File: src/rtl/fe_reset_scheduler.sv
// fe_reset_scheduler: schedules non-destructive FE resets and arbitrates the chip command line
// between the host command path and the FE reset engine.
module fe_reset_scheduler #(
    parameter int          PER_W = 32,
    parameter int          QUIET = 16,
    parameter int unsigned TMO   = 20'hFFFFF,
    parameter int          TMO_W = 20
) (
    input  logic             Clock,
    input  logic             Reset,
    input  logic             Enable,
    input  logic [PER_W-1:0] Period,
    input  logic             ManReq,
    input  logic             CmdBusy,
    input  logic             TrgBusy,
    input  logic             HostCmd,
    input  logic             RstCmd,
    input  logic             RstDone,
    output logic             Cmd,
    output logic             RstStart,
    output logic             Hold,
    output logic             Active,
    output logic             TmoErr,
    output logic [7:0]       NRst
);
    localparam int QW = $clog2(QUIET + 1);

    typedef enum logic [5:0] {
        S_IDLE = 6'b000001,
        S_REQ  = 6'b000010,
        S_STRT = 6'b000100,
        S_RUN  = 6'b001000,
        S_FIN  = 6'b010000,
        S_TOUT = 6'b100000
    } state_t;

    state_t           r_state;
    logic             r_pend;
    logic             r_owner;
    logic [PER_W-1:0] r_percnt;
    logic [QW-1:0]    r_qcnt;
    logic [TMO_W-1:0] r_tcnt;

    logic w_quiet;
    logic w_cnt_en;
    logic w_tick;
    logic w_tmo;
    logic w_run_exit;

    assign w_quiet    = !CmdBusy && !TrgBusy;
    assign w_cnt_en   = r_state == S_IDLE && Enable && Period != '0;
    assign w_tick     = w_cnt_en && r_percnt == Period - PER_W'(1);
    assign w_tmo      = r_tcnt == TMO_W'(TMO - 1);
    assign w_run_exit = r_state == S_RUN && (RstDone || w_tmo);

    always_ff @(posedge Clock) begin
        if (Reset) begin
            r_state  <= S_IDLE;
            r_pend   <= 1'b0;
            r_owner  <= 1'b0;
            r_percnt <= '0;
            r_qcnt   <= '0;
            r_tcnt   <= '0;
            Cmd      <= 1'b0;
            RstStart <= 1'b0;
            Hold     <= 1'b0;
            Active   <= 1'b0;
            TmoErr   <= 1'b0;
            NRst     <= '0;
        end else begin
            Cmd      <= r_owner ? RstCmd : HostCmd;
            RstStart <= 1'b0;
            // A request landing on the STRT cycle survives the clear
            r_pend   <= ManReq || w_tick || (r_pend && r_state != S_STRT);
            if (!Enable || w_run_exit)
                r_percnt <= '0;
            else if (w_cnt_en)
                r_percnt <= w_tick ? '0 : r_percnt + PER_W'(1);
            case (r_state)
                S_IDLE: begin
                    if (r_pend) begin
                        r_state <= S_REQ;
                        Hold    <= 1'b1;
                        Active  <= 1'b1;
                        r_qcnt  <= '0;
                    end
                end
                S_REQ: begin
                    if (!w_quiet)
                        r_qcnt <= '0;
                    else if (r_qcnt == QW'(QUIET - 1)) begin
                        r_state  <= S_STRT;
                        RstStart <= 1'b1;
                    end else
                        r_qcnt <= r_qcnt + QW'(1);
                end
                S_STRT: begin
                    r_owner <= 1'b1;
                    r_tcnt  <= '0;
                    r_state <= S_RUN;
                end
                S_RUN: begin
                    r_tcnt <= r_tcnt + TMO_W'(1);
                    if (RstDone)
                        r_state <= S_FIN;
                    else if (w_tmo)
                        r_state <= S_TOUT;
                end
                S_FIN: begin
                    NRst    <= NRst + 8'd1;
                    r_owner <= 1'b0;
                    Hold    <= 1'b0;
                    Active  <= 1'b0;
                    r_state <= S_IDLE;
                end
                S_TOUT: begin
                    TmoErr  <= 1'b1;
                    r_owner <= 1'b0;
                    Hold    <= 1'b0;
                    Active  <= 1'b0;
                    r_state <= S_IDLE;
                end
                default: begin
                    r_owner <= 1'b0;
                    Hold    <= 1'b0;
                    Active  <= 1'b0;
                    r_state <= S_IDLE;
                end
            endcase
        end
    end
endmodule

File: config.mk
export PLATFORM = asap7
export DESIGN_NAME = fe_reset_scheduler
export DESIGN_NICKNAME = d
export VERILOG_FILES = /design/src/rtl/fe_reset_scheduler.sv
export SDC_FILE = /design/constraint.sdc
export NUM_CORES = 1
export LEC_CHECK = 0
export BUFFER_PORTS_ARGS = -buffer_cell BUFx2_ASAP7_75t_R
export CAP_MARGIN = 0
export CORE_MARGIN = 1.2
export CORE_UTILIZATION = 60
export CORNER = TC
export CTS_BUF_LIST = BUFx16f_ASAP7_75t_R
export CTS_CLUSTER_DIAMETER = 40
export DETAILED_ROUTE_END_ITERATION = 6
export PLACE_DENSITY = 0.82
export SLEW_MARGIN = 20
export SYNTH_ARGS = -nofsm -noshare
export SYNTH_HDL_FRONTEND = slang
export SYNTH_SLANG_ARGS = --single-unit
File: constraint.sdc
# times in ps, capacitances in fF
create_clock -name Clock -period 499 [get_ports Clock]
set_input_delay 0 -clock Clock [delete_from_list [all_inputs] [get_ports Clock]]
set_output_delay 0 -clock Clock [all_outputs]
set_load 1 [all_outputs]
==> flow_summary.yaml, run 1 <==
critical_path:
  critPathKind: "flop to flop"
  cp.arrival_ps: 466
  crit_path_start_kind: "flop"
  ff2ff_setup_slack_ps: 66
  path_cells: "OR5x1 -> OR4x1 -> OR5x1 -> AO21x1 -> OR5x1 -> XOR2x2 -> AND3x2"
  required_ps: 532
  slowest_stage: "DFFHQNx1"
  crit_end: "r_percnt[22]"
  cp_max_fo: 15
  timing.rr.end: "r_percnt[22]"
  slowest_delay_ps: 74
  cpMostUsedCell: "OR5x1"
  ff2ff_path_depth: 7
  crit_start: "r_percnt[6]"
  cp-end-kind: "flop"
  r2r_start: "r_percnt[6]"
place:
  port-buffer-count: 53
  hpwl_mm: 1.02
  gp_congestion: 0.590
timing:
  finalCritPeriodShare_pct: 86.8
  worst_pin_slew_ps: 155
  slew_headroom_pct: 51.5
  grt_setup_unrepaired: "false"
  setup_viol: 0
  hold_violations: 0
  final_max_slew_viol_count: 0
  fin_setup_tns_ps: 0
  finalClockSkew_ps: 4.76
  fmax_mhz: 2310
  period_needed_ps: 433
global_route:
  grt_overflow: 0
  grt_pass1_wl_mm: 2.24
  grt_max_degree: 33
  grt_use_total_pct: 9.18
  grt_pass1_vias: 5048
pwr:
  powerDensity_nw_per_um2: 6060
  ir_drop_mv: 4.86
  p_total_mw: 0.494
  leakage_nw: 72.2
yosys:
  yosysWarnings: 1
  synth_seq_cells: 77
  syn_area_um2: 73.2
  ys_types: 34
  syn_nets: 613
  syn_inst: 572
  syn_area_per_cell_um2: 0.128
  yosysSeqAreaShare_pct: 30.7
clock_tree:
  clkTransAtPathRegs_ps: 12
  htreeDepth: 3
  clk_path_buf_depth: 2
  clk_latency_ps: 48
  numClockSinks: 77
  cts_tree: "done"
  cts-root-buf: "BUFx16f"
  numCtsBuffers: 9
job:
  cap_violations: 0
finish:
  layout-area-overhead-vs-synth_pct: 11.5
  n_fill_cell: 609
  num_antenna_cells: 0
  fin_nets: 658
  final-seq-area_um2: 22.5
  multi_input_area_um2: 45.9
  drive_gt1_share_pct: 36.0
route:
  via_per_inst: 7.64
  drtIter0Drc: 108
  firstDrtPassIters: 4
  wl_m2_um: 519
  num_vias: 5365
  drc: 0
  drt-wirelength-per-cell_um: 1.95
  drt.antenna.violating_nets: 0
  wl_m4_um: 103
  drt_wl_total_mm: 1.37
  wl_m3_um: 700
status:
  status: "completed"
floorplan:
  dieHeight_um: 13.4
  row_count: 40
  die-area_um2: 181
  start_util_pct: 61.8
  die_w_um: 13.4
  coreArea_um2: 118
  io-pin-count: 54
hold_path:
  hp-class: "input port to flop"
critical path: cells and delay by family (launching register included):
family / cells / cell delay [ps]
DFF: 1 / 74
xor gates and xnor gates: 1 / 37
AOI/OAI and AO/OA: 1 / 63
and+or+nand+nor: 5 / 241
layer usage:
metal / share of wire [%] / global-route usage (%)
M5: 3.4 / 2.78
M6: 0 / 0
M4: 7.5 / 2.24
M7: 0 / 0
M3: 51 / 19.3
M2: 38 / 20.2
cell families (layout without fill, tap and decap cells):
logic type	Yosys count	after routing	share of synthesized area (%)
buffers and inverters	80	130	6.54
AND/OR/NAND/NOR	264	264	35.2
flip-flops	77	77	30.7
XOR/XNOR	61	61	13.4
AO/OA/AOI/OAI	90	90	14.1
where the power goes:
part / total (mW) / internal, mW / switching, mW
Combinational: 0.0547 / 0.0265 / 0.0282
Clock: 0.247 / 0.166 / 0.0802
Sequential: 0.193 / 0.189 / 0.00317
Total: 0.494 / 0.382 / 0.112
how the worst min path moves through the flow:
stage / startpoint / endpoint / slack (ps) / cells after the start
global route: RstDone / r_state[4] / 5 / 4
finish: RstDone / r_state[4] / 6 / 4
floorplan: RstDone / r_state[4] / 2 / 1
global placement: RstDone / r_state[4] / 22 / 2
detailed placement: RstDone / r_state[4] / 22 / 2
CTS: RstDone / r_state[4] / 6 / 4
layout make-up:
| cell class | instances | share of cell area [%] |
|---|---|---|
| clock inverters | 4 | 0.304 |
| repair buffers | 59 | 5.31 |
| well taps | 80 | 2.86 |
| multi-input cells | 415 | 56.3 |
| inverters | 55 | 2.95 |
| flip-flops and latches | 77 | 27.5 |
| clock buffers | 12 | 4.72 |
cells in the final DEF (no fill, tap or decap), types with 16 or more instances in the layout:
master / count
OAI21x1: 18
AND3x1: 18
DFFHQNx1: 77
NOR2x1: 20
OR3x1: 59
NAND2x1: 23
OR2x2: 18
AO21x1: 19
AOI21x1: 16
OR5x1: 26
OA21x2: 18
OR4x1: 36
INVx1: 55
AND3x2: 19
BUFx2: 57
XOR2x2: 19
XNOR2x2: 41
sequential cells by signal (all words and copies together) (netlist names):
register  count
r_qcnt        5
NRst          8
Cmd           1
r_tcnt       20
TmoErr        1
r_state       6
Active        1
r_owner       1
r_percnt     32
RstStart      1
r_pend        1
per-stage QoR:
stage / instance area, µm² / setup slack (ps) / instances / utilization, % / hold slack (ps)
detailed placement: 77.2 / 68.8 / 682 / 65.2 / 22.3
finish: 81.5 / 66.0 / 702 / 68.9 / 6.12
floorplan: 73.2 / 100 / 572 / - / 2.05
global placement: 77.2 / 71.5 / 682 / 65.2 / 21.7
global route: 81.5 / 56.3 / 702 / 68.9 / 4.85
CTS: 81.5 / 72.9 / 702 / 68.9 / 5.51
cell usage after synthesis, drive strengths merged:
| library cell | number | area share (%) |
|---|---|---|
| AND2 | 14 | 1.7 |
| AND3 | 37 | 4.8 |
| AND4 | 18 | 2.7 |
| AND5 | 4 | 0.64 |
| AO21 | 19 | 2.3 |
| AO211 | 2 | 0.64 |
| AO221 | 2 | 0.40 |
| AO32 | 2 | 0.32 |
| AOI21 | 16 | 2.6 |
| AOI211 | 5 | 1.2 |
| AOI22 | 1 | 0.20 |
| BUF | 25 | 3.2 |
| DFFHQN | 77 | 31 |
| INV | 55 | 3.3 |
| NAND2 | 23 | 2.8 |
| NOR2 | 20 | 2.4 |
| NOR3 | 7 | 1.5 |
| OA21 | 18 | 2.5 |
| OA211 | 5 | 0.80 |
| OAI21 | 18 | 2.9 |
| OAI22 | 2 | 0.40 |
| OR2 | 18 | 2.2 |
| OR3 | 59 | 7.1 |
| OR4 | 37 | 5.2 |
| OR5 | 27 | 4.3 |
| XNOR2 | 42 | 9.2 |
| XOR2 | 19 | 4.2 |
what timing repair did:
| action | 4_1_cts | 5_1_grt |
|---|---|---|
| setup buffers | 0 | 0 |
| endpoints found under the hold margin | 4 | 0 |
| hold buffers | 4 | 0 |
| resized for setup | 0 | 0 |
Note: power is estimated with default switching activity, not from simulation.
==> inputs of run 2 (changes only) <==
--- a/config.mk
+++ b/config.mk
@@ -15,2 +15,3 @@
 export DETAILED_ROUTE_END_ITERATION = 6
+export GPL_TIMING_DRIVEN = 0
 export PLACE_DENSITY = 0.82
==> constraint.sdc (replaced) <==
# times in ps, capacitances in fF
create_clock -name Clock -period 499 [get_ports Clock]
set_input_delay 99.8 -clock Clock [delete_from_list [all_inputs] [get_ports Clock]]
set_output_delay 99.8 -clock Clock [all_outputs]
set_load 1 [all_outputs]
==> run 2 against run 1 <==
  * Sequential share of layout area shrank 0.65 points
  * Count of clock-buffer cells in the layout shrank 1
  * Final cell count rose by 2.7%
  * Global-route usage grew 0.61 points
  * Highest routed layer unchanged
==> flow_summary.yaml, run 2 (synthesis results as in run 1) <==
critical_path:
  ff2ff_path_depth: 8
  ff2ff_setup_slack_ps: 74
  cpMostUsedCell: "OR4x1"
  timing.rr.end: "r_percnt[30]"
  crit_path_start_kind: "input port"
  cp_top_family: "simple AND/OR/NAND/NOR gates"
  critPathKind: "input port to flop"
  cp.arrival_ps: 496
  cp_max_fo: 10
  required_ps: 538
  slowest_stage: "OR5x2"
  crit_end: "r_percnt[7]"
  path_cells: "BUFx2 -> OR5x1 -> OR4x1 -> BUFx6f -> BUFx12f -> OA21x2 -> OR4x1 -> OR4x1 -> OR5x2 -> BUFx6f -> AND4x2"
  slowest_delay_ps: 64
  r2r_start: "r_percnt[8]"
  crit_start: "Period[0]"
  cp-end-kind: "flop"
  crit_buf_inv: 4
  crit_cells: 11
clock_tree:
  clk_latency_ps: 49
  cts-root-buf: "BUFx16f"
  cts_setup_buffers: 0
  clkTransAtPathRegs_ps: 13
  ctsHoldBuffers: 0
  htreeDepth: 3
  cts_tree: "done"
  post_cts_resized: 0
  numCtsBuffers: 9
  clk_path_buf_depth: 2
  numClockSinks: 77
timing:
  finalClockSkew_ps: 5.58
  fin_setup_tns_ps: 0
  finalCritPeriodShare_pct: 91.5
  setup_viol: 0
  worst_pin_slew_ps: 77.4
  period_needed_ps: 457
  final_max_slew_viol_count: 0
  slew_headroom_pct: 75.8
  grt_setup_unrepaired: "false"
  fmax_mhz: 2190
  hold_violations: 0
place:
  gp_congestion: 0.618
  hpwl_mm: 1.11
  port-buffer-count: 53
  post_dp_cell_area_um2: 79.4
finish:
  reg.largest.list: "r_percnt: 32 flops, r_tcnt: 20 flops, NRst: 8 flops"
  drive_gt1_share_pct: 37.8
  n_fill_cell: 575
  layout-area-overhead-vs-synth_pct: 14.2
  most-common-layout-cells: "77 x DFFHQNx1, 72 x BUFx2, 59 x OR3x1, 56 x INVx1, 41 x XNOR2x2"
  largest_register_ffs: 32
  num_antenna_cells: 0
  final_common_cell: "DFFHQNx1"
  fin_area_um2: 83.5
  top_register: "r_percnt"
  final-seq-area_um2: 22.5
  fin_nets: 677
  multi_input_area_um2: 45.9
floorplan:
  die-area_um2: 181
  coreArea_um2: 118
  dieHeight_um: 13.4
  io-pin-count: 54
  die_w_um: 13.4
  row_count: 40
  start_util_pct: 61.8
global_route:
  grt_overflow: 0
  grt_max_degree: 15
  grt_pass1_vias: 5147
  grt_use_total_pct: 9.79
  grt_pass1_wl_mm: 2.36
route:
  firstDrtPassIters: 4
  via_per_inst: 7.70
  drc: 0
  drtIter0Drc: 123
  drt.antenna.violating_nets: 0
  drt-wirelength-per-cell_um: 2.01
  num_vias: 5551
  drt_wl_total_mm: 1.45
hold_path:
  worstHoldStart: "TmoErr"
  hp-class: "flop to flop"
pwr:
  ir_drop_mv: 4.24
  leakage_nw: 76.4
  p_total_mw: 0.489
  powerDensity_nw_per_um2: 5860
job:
  cap_violations: 0
status:
  status: "completed"
run 2: final cells by class:
class                      instances  area share (%)
sequential                        77            26.9
tap                               80            2.79
inverter                          55            2.88
buffer                            25            2.85
clock buffer                      11            4.22
multi-input combinational        415            55.0
timing repair buffer              53            4.63
clock inverter                     5           0.768
run 2: per-layer routing:
| metal | global-route usage [%] | vias up | wire (µm) |
|---|---|---|---|
| M4 | 1.87 | 51 | 118 |
| M3 | 19.9 | 323 | 728 |
| M6 | 0 | 0 | 0 |
| M5 | 3.08 | 0 | 51 |
| M2 | 22.7 | 2992 | 549 |
| M7 | 0 | - | 0 |
| M1 | - | 2185 | - |
run 2: worst min-delay path by stage:
stage	end	slack [ps]	cells after the start
floorplan	Active	51	1
global placement	TmoErr	54	1
detailed placement	TmoErr	54	1
CTS	TmoErr	54	1
global route	TmoErr	56	1
finish	TmoErr	54	1
run 2: power by group:
part	leakage [nW]	switching, mW	internal, mW
combinational	53.4	0.0289	0.0270
sequential	16.9	0.00321	0.189
clock	6.13	0.0855	0.156
total	76.4	0.118	0.372
run 2: through the flow:
stage / worst slack (ps) / utilization, % / hold WS (ps) / instances
5_1_grt: 35.4 / 70.6 / 55.8 / 721
4_1_cts: 46.9 / 70.6 / 54.5 / 721
2_1_floorplan: 50.1 / - / 51.4 / 572
3_5_place_dp: 2.51 / 67.0 / 54.3 / 705
6_report: 42.2 / 70.6 / 53.6 / 721
3_3_place_gp: 5.93 / 67.0 / 53.5 / 705
==> inputs of run 3 (changes only) <==
- CORE_ASPECT_RATIO: not set -> 1.1
- CORE_MARGIN: 1.2 -> 1
==> run 3 against run 2 <==
  * Count of clock-buffer cells in the layout unchanged
  * Clock power decreased by 2%
  * Cell area decreased by 0.23%
  * Die area decreased by 5.8%
  * First-iteration DRC count decreased by 24%
  * Global-route usage increased by 0.84 points
  * Utilization decreased by 0.40 points
  * Final cell count increased by 0.55%
  * Highest routed layer unchanged
==> flow_summary.yaml, run 3 (synthesis results as in run 1) <==
global_route:
  grt_pass1_wl_mm: 2.35
  grt_overflow: 0
  grt_max_degree: 14
  grt_use_total_pct: 10.6
  grt_pass1_vias: 5246
critical_path:
  slowest_stage: "OR5x2"
  critPathKind: "input port to flop"
  cp.arrival_ps: 496
  crit_buf_inv: 4
  slowest_delay_ps: 63
  r2r_start: "r_percnt[6]"
  cp-end-kind: "flop"
  timing.rr.end: "r_percnt[30]"
  required_ps: 539
  path_cells: "BUFx2 -> OR5x1 -> OR4x1 -> BUFx6f -> BUFx12f -> OA21x2 -> OR4x1 -> OR4x1 -> OR5x2 -> BUFx6f -> AND3x2"
  cp_max_fo: 10
  crit_path_start_kind: "input port"
  cpMostUsedCell: "OR4x1"
  ff2ff_path_depth: 9
  ff2ff_setup_slack_ps: 72
  cp_top_family: "simple AND/OR/NAND/NOR gates"
timing:
  hold_violations: 0
  fin_setup_tns_ps: 0
  finalCritPeriodShare_pct: 91.3
  grt_setup_unrepaired: "false"
  finalClockSkew_ps: 3.36
  fmax_mhz: 2190
  final_max_slew_viol_count: 0
  hold_ws_ps: 54.5
  setup_viol: 0
  slew_headroom_pct: 76.3
  worst_pin_slew_ps: 75.8
  period_needed_ps: 456
route:
  drc: 0
  wl_m2_um: 527
  drt.antenna.violating_nets: 0
  drt-wirelength-per-cell_um: 1.97
  wl_m4_um: 126
  drtIter0Drc: 94
  firstDrtPassIters: 3
  wl_m3_um: 734
  drt_wl_total_mm: 1.43
  num_vias: 5442
  via_per_inst: 7.51
floorplan:
  die_w_um: 12.5
  coreArea_um2: 119
  io-pin-count: 54
  dieHeight_um: 13.6
  die-area_um2: 170
  start_util_pct: 61.6
  row_count: 42
clock_tree:
  cts_setup_buffers: 0
  cts-root-buf: "BUFx16f"
  clk_path_buf_depth: 2
  ctsHoldBuffers: 0
  numClockSinks: 77
  post_cts_resized: 0
  cts_tree: "done"
  clkTransAtPathRegs_ps: 11
  numCtsBuffers: 9
  clk_latency_ps: 47
  htreeDepth: 3
finish:
  layout-area-overhead-vs-synth_pct: 13.9
  final_common_cell: "DFFHQNx1"
  drive_gt1_share_pct: 37.8
  largest_register_ffs: 32
  fin_nets: 677
  reg.largest.list: "r_percnt: 32 flops, r_tcnt: 20 flops, NRst: 8 flops"
  most-common-layout-cells: "77 x DFFHQNx1, 72 x BUFx2, 59 x OR3x1, 56 x INVx1, 41 x XNOR2x2"
  top_register: "r_percnt"
  num_antenna_cells: 0
hold_path:
  worstHoldStart: "Active"
  hp-class: "flop to flop"
  holdPathEnd: "Active"
  min_delay_path_depth: 1
place:
  gp_congestion: 0.586
  port-buffer-count: 53
  hpwl_mm: 1.11
pwr:
  comb_power_share_pct: 11.5
  p_int_mw: 0.370
  switching_power_mw: 0.113
  leakage_nw: 76.2
  p_seq_share_pct: 39.9
  p_sw_share_pct: 23.3
  pwr-share-clk_pct: 48.7
  powerDensity_nw_per_um2: 5790
  ir_drop_mv: 5.47
job:
  cap_violations: 0
status:
  status: "completed"
run 3: power by group through the flow:
stage	Combinational (mW)	Clock, mW	Sequential [mW]
finish	0.0554	0.235	0.193
global route	0.0582	0.243	0.193
floorplan	0.0401	0	0.197
detailed placement	0.0551	0	0.197
global placement	0.0545	0	0.197
CTS	0.0554	0.237	0.193
run 3: how the worst max path moves through the flow:
| stage | start | endpoint | slack [ps] | cells after the start |
|---|---|---|---|---|
| after floorplan | Period[2] | r_percnt[20] | 50 | 10 |
| after global placement | Period[0] | r_percnt[2] | 4 | 11 |
| after detailed placement | Period[0] | r_percnt[9] | 2 | 11 |
| after CTS | Period[0] | r_percnt[4] | 47 | 11 |
| after global routing | Period[0] | r_percnt[6] | 37 | 11 |
| final | Period[0] | r_percnt[3] | 43 | 11 |
run 3: layer usage:
layer,up-vias,part of all wire [%],global-route usage (%)
M7,-,0,0
M6,0,0,0
M5,0,2.9,2.69
M4,42,8.8,2.94
M3,300,51,21.9
M2,2916,37,24.1
M1,2184,-,-
run 3: stage by stage:
step	util, %	setup WS (ps)	cell area (µm²)	total power [mW]	std cells
after floorplan	-	50.1	73.2	0.237	572
after global placement	66.9	4.12	79.5	0.251	709
after detailed placement	66.9	2.06	79.5	0.252	709
after CTS	70.2	47.5	83.3	0.485	725
after global routing	70.2	37.0	83.3	0.493	725
final	70.2	43.2	83.3	0.483	725
run 3: area by class of cell:
class | instances | area [µm²]
Multi-Input combinational cell | 415 | 45.9
Fill cell | 612 | 35.5
Sequential cell | 77 | 22.5
Timing Repair Buffer | 53 | 3.86
Clock buffer | 11 | 3.53
Tap cell | 84 | 2.45
Inverter | 55 | 2.41
Buffer | 25 | 2.38
Clock inverter | 5 | 0.335
run 3: worst register-to-register path: stages, from the launching register on:
cell and delay [ps]:
DFFHQNx1 47, BUFx2 32, OR5x1 53, OR4x1 42, OR5x1 48, AO21x1 38, BUFx2 44, OR4x1 45
XOR2x2 36, AND3x2 27
